## src/rtl/regfile_dump_engine.sv

```systemverilog
// Register-file dump engine: walks a (possibly wrapping) register index
// range, reads each register through a combinational read port and hands
// every word to a ready/valid consumer while keeping a running checksum.
module regfile_dump_engine #(
    parameter int DATA_W = 32,
    parameter int ADDR_W = 5
) (
    input  logic              clk,
    input  logic              rst,
    input  logic              start,
    input  logic              abort,
    input  logic [ADDR_W-1:0] firstReg,
    input  logic [ADDR_W-1:0] lastReg,
    output logic [ADDR_W-1:0] raddr,
    input  logic [DATA_W-1:0] rdata,
    output logic              outValid,
    input  logic              outReady,
    output logic [ADDR_W-1:0] outAddr,
    output logic [DATA_W-1:0] outData,
    output logic              busy,
    output logic              done,
    output logic [DATA_W-1:0] checksum
);

    typedef enum logic [1:0] {IDLE, READ, SEND, DONE} state_t;

    state_t            state_q;
    logic [ADDR_W-1:0] cnt_q;
    logic [ADDR_W-1:0] end_q;
    logic [ADDR_W-1:0] out_addr_q;
    logic [DATA_W-1:0] out_data_q;
    logic [DATA_W-1:0] csum_q;
    logic              out_valid_q;
    logic              busy_q;
    logic              done_q;

    logic [ADDR_W-1:0] cnt_d;
    logic [DATA_W-1:0] csum_d;

    // Next counter value wraps naturally at 2^ADDR_W; checksum wraps at 2^DATA_W.
    assign cnt_d  = cnt_q + ADDR_W'(1);
    assign csum_d = csum_q + out_data_q;

    // Dump sequencer: READ captures one word, SEND holds it until accepted.
    // Flag outputs are registered alongside each state transition.
    always_ff @(posedge clk) begin
        if (rst) begin
            state_q     <= IDLE;
            cnt_q       <= '0;
            end_q       <= '0;
            out_addr_q  <= '0;
            out_data_q  <= '0;
            csum_q      <= '0;
            out_valid_q <= 1'b0;
            busy_q      <= 1'b0;
            done_q      <= 1'b0;
        end else begin
            case (state_q)
                IDLE: begin
                    if (start) begin
                        cnt_q   <= firstReg;
                        end_q   <= lastReg;
                        csum_q  <= '0;
                        busy_q  <= 1'b1;
                        state_q <= READ;
                    end
                end
                READ: begin
                    if (abort) begin
                        busy_q  <= 1'b0;
                        state_q <= IDLE;
                    end else begin
                        out_data_q  <= rdata;
                        out_addr_q  <= cnt_q;
                        out_valid_q <= 1'b1;
                        state_q     <= SEND;
                    end
                end
                SEND: begin
                    // Abort wins over a transfer on the same edge.
                    if (abort) begin
                        out_valid_q <= 1'b0;
                        busy_q      <= 1'b0;
                        state_q     <= IDLE;
                    end else if (outReady) begin
                        csum_q      <= csum_d;
                        out_valid_q <= 1'b0;
                        if (cnt_q == end_q) begin
                            done_q  <= 1'b1;
                            state_q <= DONE;
                        end else begin
                            cnt_q   <= cnt_d;
                            state_q <= READ;
                        end
                    end
                end
                DONE: begin
                    done_q  <= 1'b0;
                    busy_q  <= 1'b0;
                    state_q <= IDLE;
                end
                default: begin
                    out_valid_q <= 1'b0;
                    busy_q      <= 1'b0;
                    done_q      <= 1'b0;
                    state_q     <= IDLE;
                end
            endcase
        end
    end

    assign raddr    = cnt_q;
    assign outValid = out_valid_q;
    assign outAddr  = out_addr_q;
    assign outData  = out_data_q;
    assign busy     = busy_q;
    assign done     = done_q;
    assign checksum = csum_q;

endmodule

```

## config.mk

```make
export PLATFORM = asap7
export DESIGN_NAME = regfile_dump_engine
export DESIGN_NICKNAME = d
export VERILOG_FILES = /design/src/rtl/regfile_dump_engine.sv
export SDC_FILE = /design/constraint.sdc
export NUM_CORES = 1
export LEC_CHECK = 0
export ABC_AREA = 1
export BUFFER_PORTS_ARGS = -buffer_cell BUFx4_ASAP7_75t_R
export CAP_MARGIN = 5
export CORE_ASPECT_RATIO = 0.6
export CORE_MARGIN = 1
export CORE_UTILIZATION = 25
export CORNER = TC
export CTS_BUF_LIST = BUFx8_ASAP7_75t_R
export CTS_CLUSTER_DIAMETER = 50
export DETAILED_ROUTE_END_ITERATION = 7
export SLEW_MARGIN = 25
export SYNTH_ARGS = -nofsm -noshare
export SYNTH_HDL_FRONTEND = slang
export SYNTH_SLANG_ARGS = --single-unit
```

## constraint.sdc

```tcl
# times in ps, capacitances in fF
create_clock -name clk -period 281 [get_ports clk]
set_input_delay 0 -clock clk [delete_from_list [all_inputs] [get_ports clk]]
set_output_delay 0 -clock clk [all_outputs]
set_load 1 [all_outputs]
```

==> summary.md, run 1 <==
| Metric | Value |
|---|---|
| Sequential fraction of the synthesis area | `between 20% and 30%` |
| Leak | `152 nW` |
| Total of max-cap violations | `0` |
| Overall Global Routing Usage | `7.07%` |
| Adder-cell share of the synthesized area | `less than 1%` |
| Net Sw Frac | `28.1%` |
| PwrDens | `6490 nW/µm²` |
| Final Skew | `approximately 4.2 ps` |
| WP data arrival | `357 ps` |
| Drt wl/cell | `2.03 µm` |
| Die X | `27.8 µm` |
| Net Count, Synth | `approximately 900` |
| DR WL M4 | `255 µm` |
| GP Congestion | `0.590` |
| Placed cells | `1,252` |
| Synthesis Warnings | `1` |
| Post-Syn Instances | `878` |
| Synth Flop Type | `DFFHQNx1` |
| Fin. Hold Viols | `0` |
| Row count | `57` |
| Max VDD drop | `0.00249 V` |
| Worst-Margin Slew | `around 170 ps` |
| Combinational Power Share | `23.9%` |
| Simple-Gate Fraction of Synth Area | `24.9%` |
| Min Clock Period, post-route | `315 ps` |
| Largest family of logic cells by synthesized area | `compound AO/OA/AOI/OAI gates` |
| Worst-path clk slew | `slightly above 20 ps` |
| Ys async rst share | `0%` |
| # diodes | `0` |
| Switching pwr | `0.252 mW` |
| Crit path required time | `323 ps` |
| Rel. slew slack | `46.7%` |
| Die area | `about 500 µm²` |
| Via density | `6.20` |
| Synthesized flop and latch total | `84` |
| Setup TNS | `-394 ps` |
| Drc violations | `0` |
| Filler cells | `2,011` |
| Setup violators final | `23` |
| Die Y | `approximately 17 µm` |
| 1st-pass router iterations | `4` |
| Area Growth Syn to Fin | `38.2%` |
| Flop pwr share | `42.9%` |
| GR Overflow Total | `0` |
| Initial DRC Count | `126` |
| Fmax | `~3.2 GHz` |
| Clock sink count | `84` |
| Int Power | `0.644 mW` |
| Clk pwr share | `33.1%` |
| Compound-Gate Fraction of Synth Area | `32.3%` |
| Type of the worst min-delay path | `primary input to register` |
| Final worst-path cycle share | `112%` |
| Post-Route WL | `2.78 mm` |
| Antenna viol nets, final | `0` |
| Core area | `between 300 and 400 µm²` |
| Cell variety after synth | `31` |
| Largest net degree at the start of global routing | `34` |
| Initial core utilization | `25.2%` |
| Fin nets | `about 1,300` |
| TritonCTS clock tree | `done` |
| XOR/XNOR share of the synthesized area | `8.50%` |
| Crit Path Class | `register to register` |
| Failing checks | `negative setup slack` |
| RSZ-0062 raised after global routing | `true` |
| Critical path peak fanout | `4` |
| CTS max path bufs | `2` |
| Synthesized area per cell | `0.114 µm²` |
| M3 WL post-DR | `1.07 mm` |
| # IOs | `between 100 and 150` |
| Non-filler cells, final | `roughly 1,400` |
| Ratio of cells with drive above 1 in the final layout | `about half` |
| Global-route wire length before repair | `between 4 and 5 mm` |
| Startpoint types | `register` |
| Vias | `8,475` |
| DP HPWL | `2.26 mm` |
| Final Max Tran Viols | `0` |
| Clock root buffer | `BUFx8` |
| Later-pin clock latency in the skew report | `59 ps` |
| Run status | `finished, violations left` |
| Fin worst setup slack | `-34.2 ps` |
| Port bufs | `between 100 and 150` |
| CP Capture Type | `register` |
| H-tree depth | `3` |
| CTS Buf Count | `9` |
| Vias in the first global route | `7,872` |
| M2 wire length | `around 1.4 mm` |
| Area of the mapped netlist | `100 µm²` |
| Pre-CTS worst setup slack | `-29.6 ps` |
[stage by stage]
step | util (%) | hold WS [ps] | power (mW) | instance area, µm²
floorplan | - | 10.8 | 0.517 | 100
global placement | 32.0 | 35.0 | 0.589 | 127
detailed placement | 32.0 | 34.9 | 0.590 | 127
CTS | 34.5 | 0.438 | 0.902 | 137
global route | 34.9 | 1.97 | 0.925 | 138
finish | 34.9 | 4.70 | 0.896 | 138
[sequential cells by signal (all words and copies together), names as in the netlist]
| register | cells |
|---|---|
| raddr | 5 |
| done | 1 |
| checksum | 32 |
| outData | 32 |
| state_q | 2 |
| outAddr | 5 |
| outValid | 1 |
| busy | 1 |
| end_q | 5 |
[synthesized netlist by cell type, types with 5 or more instances]
cell type | number | area share (%)
AND2x2 | 19 | 1.7
AND3x1 | 5 | 0.44
AO21x1 | 20 | 1.7
AOI21x1 | 89 | 10
BUFx2 | 21 | 1.5
DFFHQNx1 | 84 | 24
INVx1 | 150 | 6.6
INVx2 | 10 | 0.58
NAND2x1 | 119 | 10
NAND2x2 | 11 | 1.6
NAND3x1 | 8 | 1.3
NOR2x1 | 80 | 7.0
NOR2x2 | 11 | 1.6
OA211x2 | 6 | 0.70
OA21x2 | 90 | 9.2
OAI21x1 | 80 | 9.3
XNOR2x2 | 23 | 3.7
XOR2x2 | 30 | 4.8
[power by group through the flow]
stage / clock, mW / combinational, mW / sequential, mW
after floorplan: 0 / 0.116 / 0.401
after global placement: 0 / 0.191 / 0.398
after detailed placement: 0 / 0.192 / 0.398
after CTS: 0.303 / 0.214 / 0.385
after global routing: 0.315 / 0.225 / 0.385
final: 0.297 / 0.214 / 0.385
[cell usage in the layout (no fill, tap or decap), types with 3 or more instances in the layout]
| cell type | instances |
|---|---|
| NAND2x2 | 19 |
| XNOR2x2 | 23 |
| OA211x2 | 6 |
| BUFx4 | 123 |
| BUFx3 | 136 |
| OA21x2 | 90 |
| DFFHQNx2 | 6 |
| XOR2x2 | 30 |
| BUFx6f | 10 |
| AND2x2 | 17 |
| NOR2x2 | 19 |
| INVx1 | 138 |
| AO21x1 | 20 |
| NAND3x1 | 8 |
| NOR2x1 | 72 |
| NAND2x1 | 111 |
| OR2x2 | 4 |
| AOI21x1 | 89 |
| AND2x4 | 3 |
| BUFx2 | 85 |
| INVx2 | 22 |
| DFFHQNx1 | 78 |
| MAJx2 | 4 |
| OAI21x1 | 80 |
| AND3x1 | 5 |
| AOI211x1 | 3 |
| BUFx8 | 12 |
[per-layer routing]
| layer | up-vias | share of wire [%] | global-route usage [%] |
|---|---|---|---|
| M7 | - | 0 | 0 |
| M6 | 0 | 0 | 0 |
| M5 | 0 | 2.7 | 1.41 |
| M4 | 96 | 9.2 | 2.61 |
| M3 | 385 | 38 | 11.3 |
| M2 | 4534 | 50 | 19.6 |
| M1 | 3460 | - | - |
[layout make-up]
type	instances	area, µm²	area share [%]
clock inverters	4	0.379	0.274
inverters	160	7.32	5.30
repair buffers	354	32.1	23.2
well taps	143	4.17	3.02
flip-flops and latches	84	24.6	17.8
multi-input cells	610	67.5	48.9
clock buffers	12	2.10	1.52
[worst max-delay path, cell delays in order, from the launching register on]
cell and delay (ps):
DFFHQNx1 71, XOR2x2 53, NAND2x2 14, OAI21x1 24, BUFx3 25, INVx2 6, OAI21x1 15, AOI21x1 12
NAND2x1 25, OR2x2 28, NAND2x1 10, AOI21x1 12
[logic make-up after synthesis]
| group | count (synthesis) |
|---|---|
| adder cells (fa/ha/maj) | 5 |
| XOR/XNOR | 53 |
| buffers and inverters | 184 |
| AO/OA/AOI/OAI | 291 |
| AND/OR/NAND/NOR | 261 |
| flip-flops | 84 |
[path summary, 6_finish.rpt]
path	startpoint	end	slack, ps	cells past startpoint
worst min register to register	done$_SDFFE_PP0P_	done$_SDFFE_PP0P_	64	1
worst max-delay path	outData[11]$_SDFFE_PP0P_	checksum[24]$_SDFFE_PP0P_	-34	11
worst min-delay path	rdata[19]	outData[19]$_SDFFE_PP0P_	5	4
worst max register to register	outData[11]$_SDFFE_PP0P_	checksum[24]$_SDFFE_PP0P_	-34	11
[timing repair]
action / 4_1_cts / 5_1_grt
endpoints found under the hold margin: 42 / 3
setup endpoints to repair: 25 / 29
resized for setup: 14 / 19
setup buffers: 9 / 6
pin swaps: 50 / 38
hold buffers: 82 / 3
Power figures use the tool's default switching activity.
==> run 2: changes to the inputs <==
- PLACE_DENSITY: not set -> 0.47
==> summary.md, run 2 (synthesis results as in run 1) <==
| Metric | Value |
|---|---|
| GR Overflow Total | `0` |
| Initial DRC Count | `between 80 and 90` |
| CP Capture Type | `register` |
| Failing checks | `negative setup slack` |
| Startpoint types | `register` |
| Fin worst setup slack | `-20.2 ps` |
| Min Clock Period, post-route | `between 300 and 400 ps` |
| Via density | `6.16` |
| Rel. slew slack | `roughly half` |
| PwrDens | `6390 nW/µm²` |
| Pwr Total | `roughly 0.9 mW` |
| Clock root buffer | `BUFx8` |
| Largest net degree at the start of global routing | `34` |
| Worst-Margin Slew | `161 ps` |
| TritonCTS clock tree | `done` |
| Global-route wire length before repair | `around 4.2 mm` |
| Fin. Hold Viols | `0` |
| # diodes | `0` |
| Vias | `around 8,500` |
| CTS Buf Count | `9` |
| Type of the worst min-delay path | `primary input to register` |
| Worst-path clk slew | `21 ps` |
| Drt wl/cell | `2.03 µm` |
| Port bufs | `between 100 and 150` |
| Fmax | `3.32 GHz` |
| Final Util | `a little over a third` |
| Row count | `57` |
| Drc violations | `0` |
| Crit Path Class | `register to register` |
| Pre-CTS worst setup slack | `-24.1 ps` |
| Setup TNS | `-290 ps` |
| Antenna viol nets, final | `0` |
| Vias in the first global route | `7,803` |
| Ratio of cells with drive above 1 in the final layout | `50.0%` |
| Fin nets | `around 1,300` |
| H-tree depth | `3` |
| # IOs | `124` |
| Die X | `27.8 µm` |
| Most frequent cells in the layout | `147 x BUFx3, 142 x INVx1, 123 x BUFx4` |
| Run status | `finished, violations left` |
| Initial core utilization | `25.2%` |
| Commonest non-fill, non-tap cell in the layout | `BUFx3` |
| Overall Global Routing Usage | `7.11%` |
| DP HPWL | `2.26 mm` |
| Final worst-path cycle share | `107%` |
| GP Congestion | `0.562` |
| WP data arrival | `344 ps` |
| Filler cells | `2,035` |
| Max VDD drop | `0.00263 V` |
| Final Skew | `3.78 ps` |
| 1st-pass router iterations | `3` |
| Clock sink count | `84` |
| Post-Route WL | `2.81 mm` |
| Later-pin clock latency in the skew report | `between 50 and 60 ps` |
| Min Hold Slack | `between 3 and 4 ps` |
| Critical path peak fanout | `4` |
| Final Max Tran Viols | `0` |
| RSZ-0062 raised after global routing | `true` |
| Setup violators final | `22` |
| Crit path required time | `324 ps` |
| Area Growth Syn to Fin | `39.2%` |
| CTS max path bufs | `2` |
| Die Y | `17.5 µm` |
| Total of max-cap violations | `0` |
| Leak | `154 nW` |
| Core area | `396 µm²` |
| Die area | `487 µm²` |
-- run 2: changes by cell type in the layout (fill, tap and decap cells not counted), sizes merged --
cell	previous run	this run
BUF	366	383
INV	164	166
-- run 2: repair_timing --
action,in CTS,in global routing
gates resized for setup,11,10
setup buffers,15,8
endpoints found under the setup margin,27,29
pin swaps,47,36
hold buffers,88,3
endpoints found under the hold margin,44,3
-- run 2: final timing paths --
check                            from                   endpoint  slack, ps  cells after the start
min                         rdata[25]   outData[25]$_SDFFE_PP0P_          4                      4
max          checksum[0]$_SDFFE_PP0P_  checksum[26]$_SDFFE_PP0P_        -20                     12
max reg2reg  checksum[0]$_SDFFE_PP0P_  checksum[26]$_SDFFE_PP0P_        -20                     12
min reg2reg         done$_SDFFE_PP0P_          done$_SDFFE_PP0P_         60                      1
-- run 2: metrics by stage --
| step | area [µm²] | std cells |
|---|---|---|
| floorplan | 100 | 878 |
| global placement | 128 | 1258 |
| detailed placement | 128 | 1258 |
| CTS | 138 | 1377 |
| global route | 139 | 1386 |
| finish | 139 | 1386 |
-- run 2: final cells by class --
type / instances / area [µm²] / share of cell area [%]
Multi-Input combinational cell: 610 / 67.1 / 48.2
Timing Repair Buffer: 373 / 33.8 / 24.3
Sequential cell: 84 / 24.6 / 17.6
Inverter: 160 / 7.29 / 5.24
Tap cell: 143 / 4.17 / 3.00
Clock buffer: 10 / 1.75 / 1.26
Clock inverter: 6 / 0.583 / 0.419
-- run 2: worst max-delay path, cell delays in order, from the launching register on --
cell and delay [ps]:
DFFHQNx1 63, NOR2x2 19, FAx1 28, INVx1 16, NAND2x1 21, NOR2x1 15
OAI21x1 27, OAI21x1 26, NAND2x2 18, NAND2x1 12, AOI21x1 14, NAND2x1 12
AOI21x1 12
-- run 2: power by group --
group          leakage (nW)  total, mW  switching, mW  internal [mW]
combinational           132      0.219         0.0952          0.124
sequential             18.8      0.384         0.0123          0.372
clock                  3.10      0.286          0.153          0.134
-- run 2: routing by layer --
layer,wire (µm),vias up,track usage (%),part of all wire (%)
M7,0,-,0,0
M6,0,0,0,0
M1,-,3498,-,-
M4,198,85,2.62,7.0
M3,1080,308,11.3,39
M5,65,0,1.31,2.3
M2,1460,4650,19.8,52
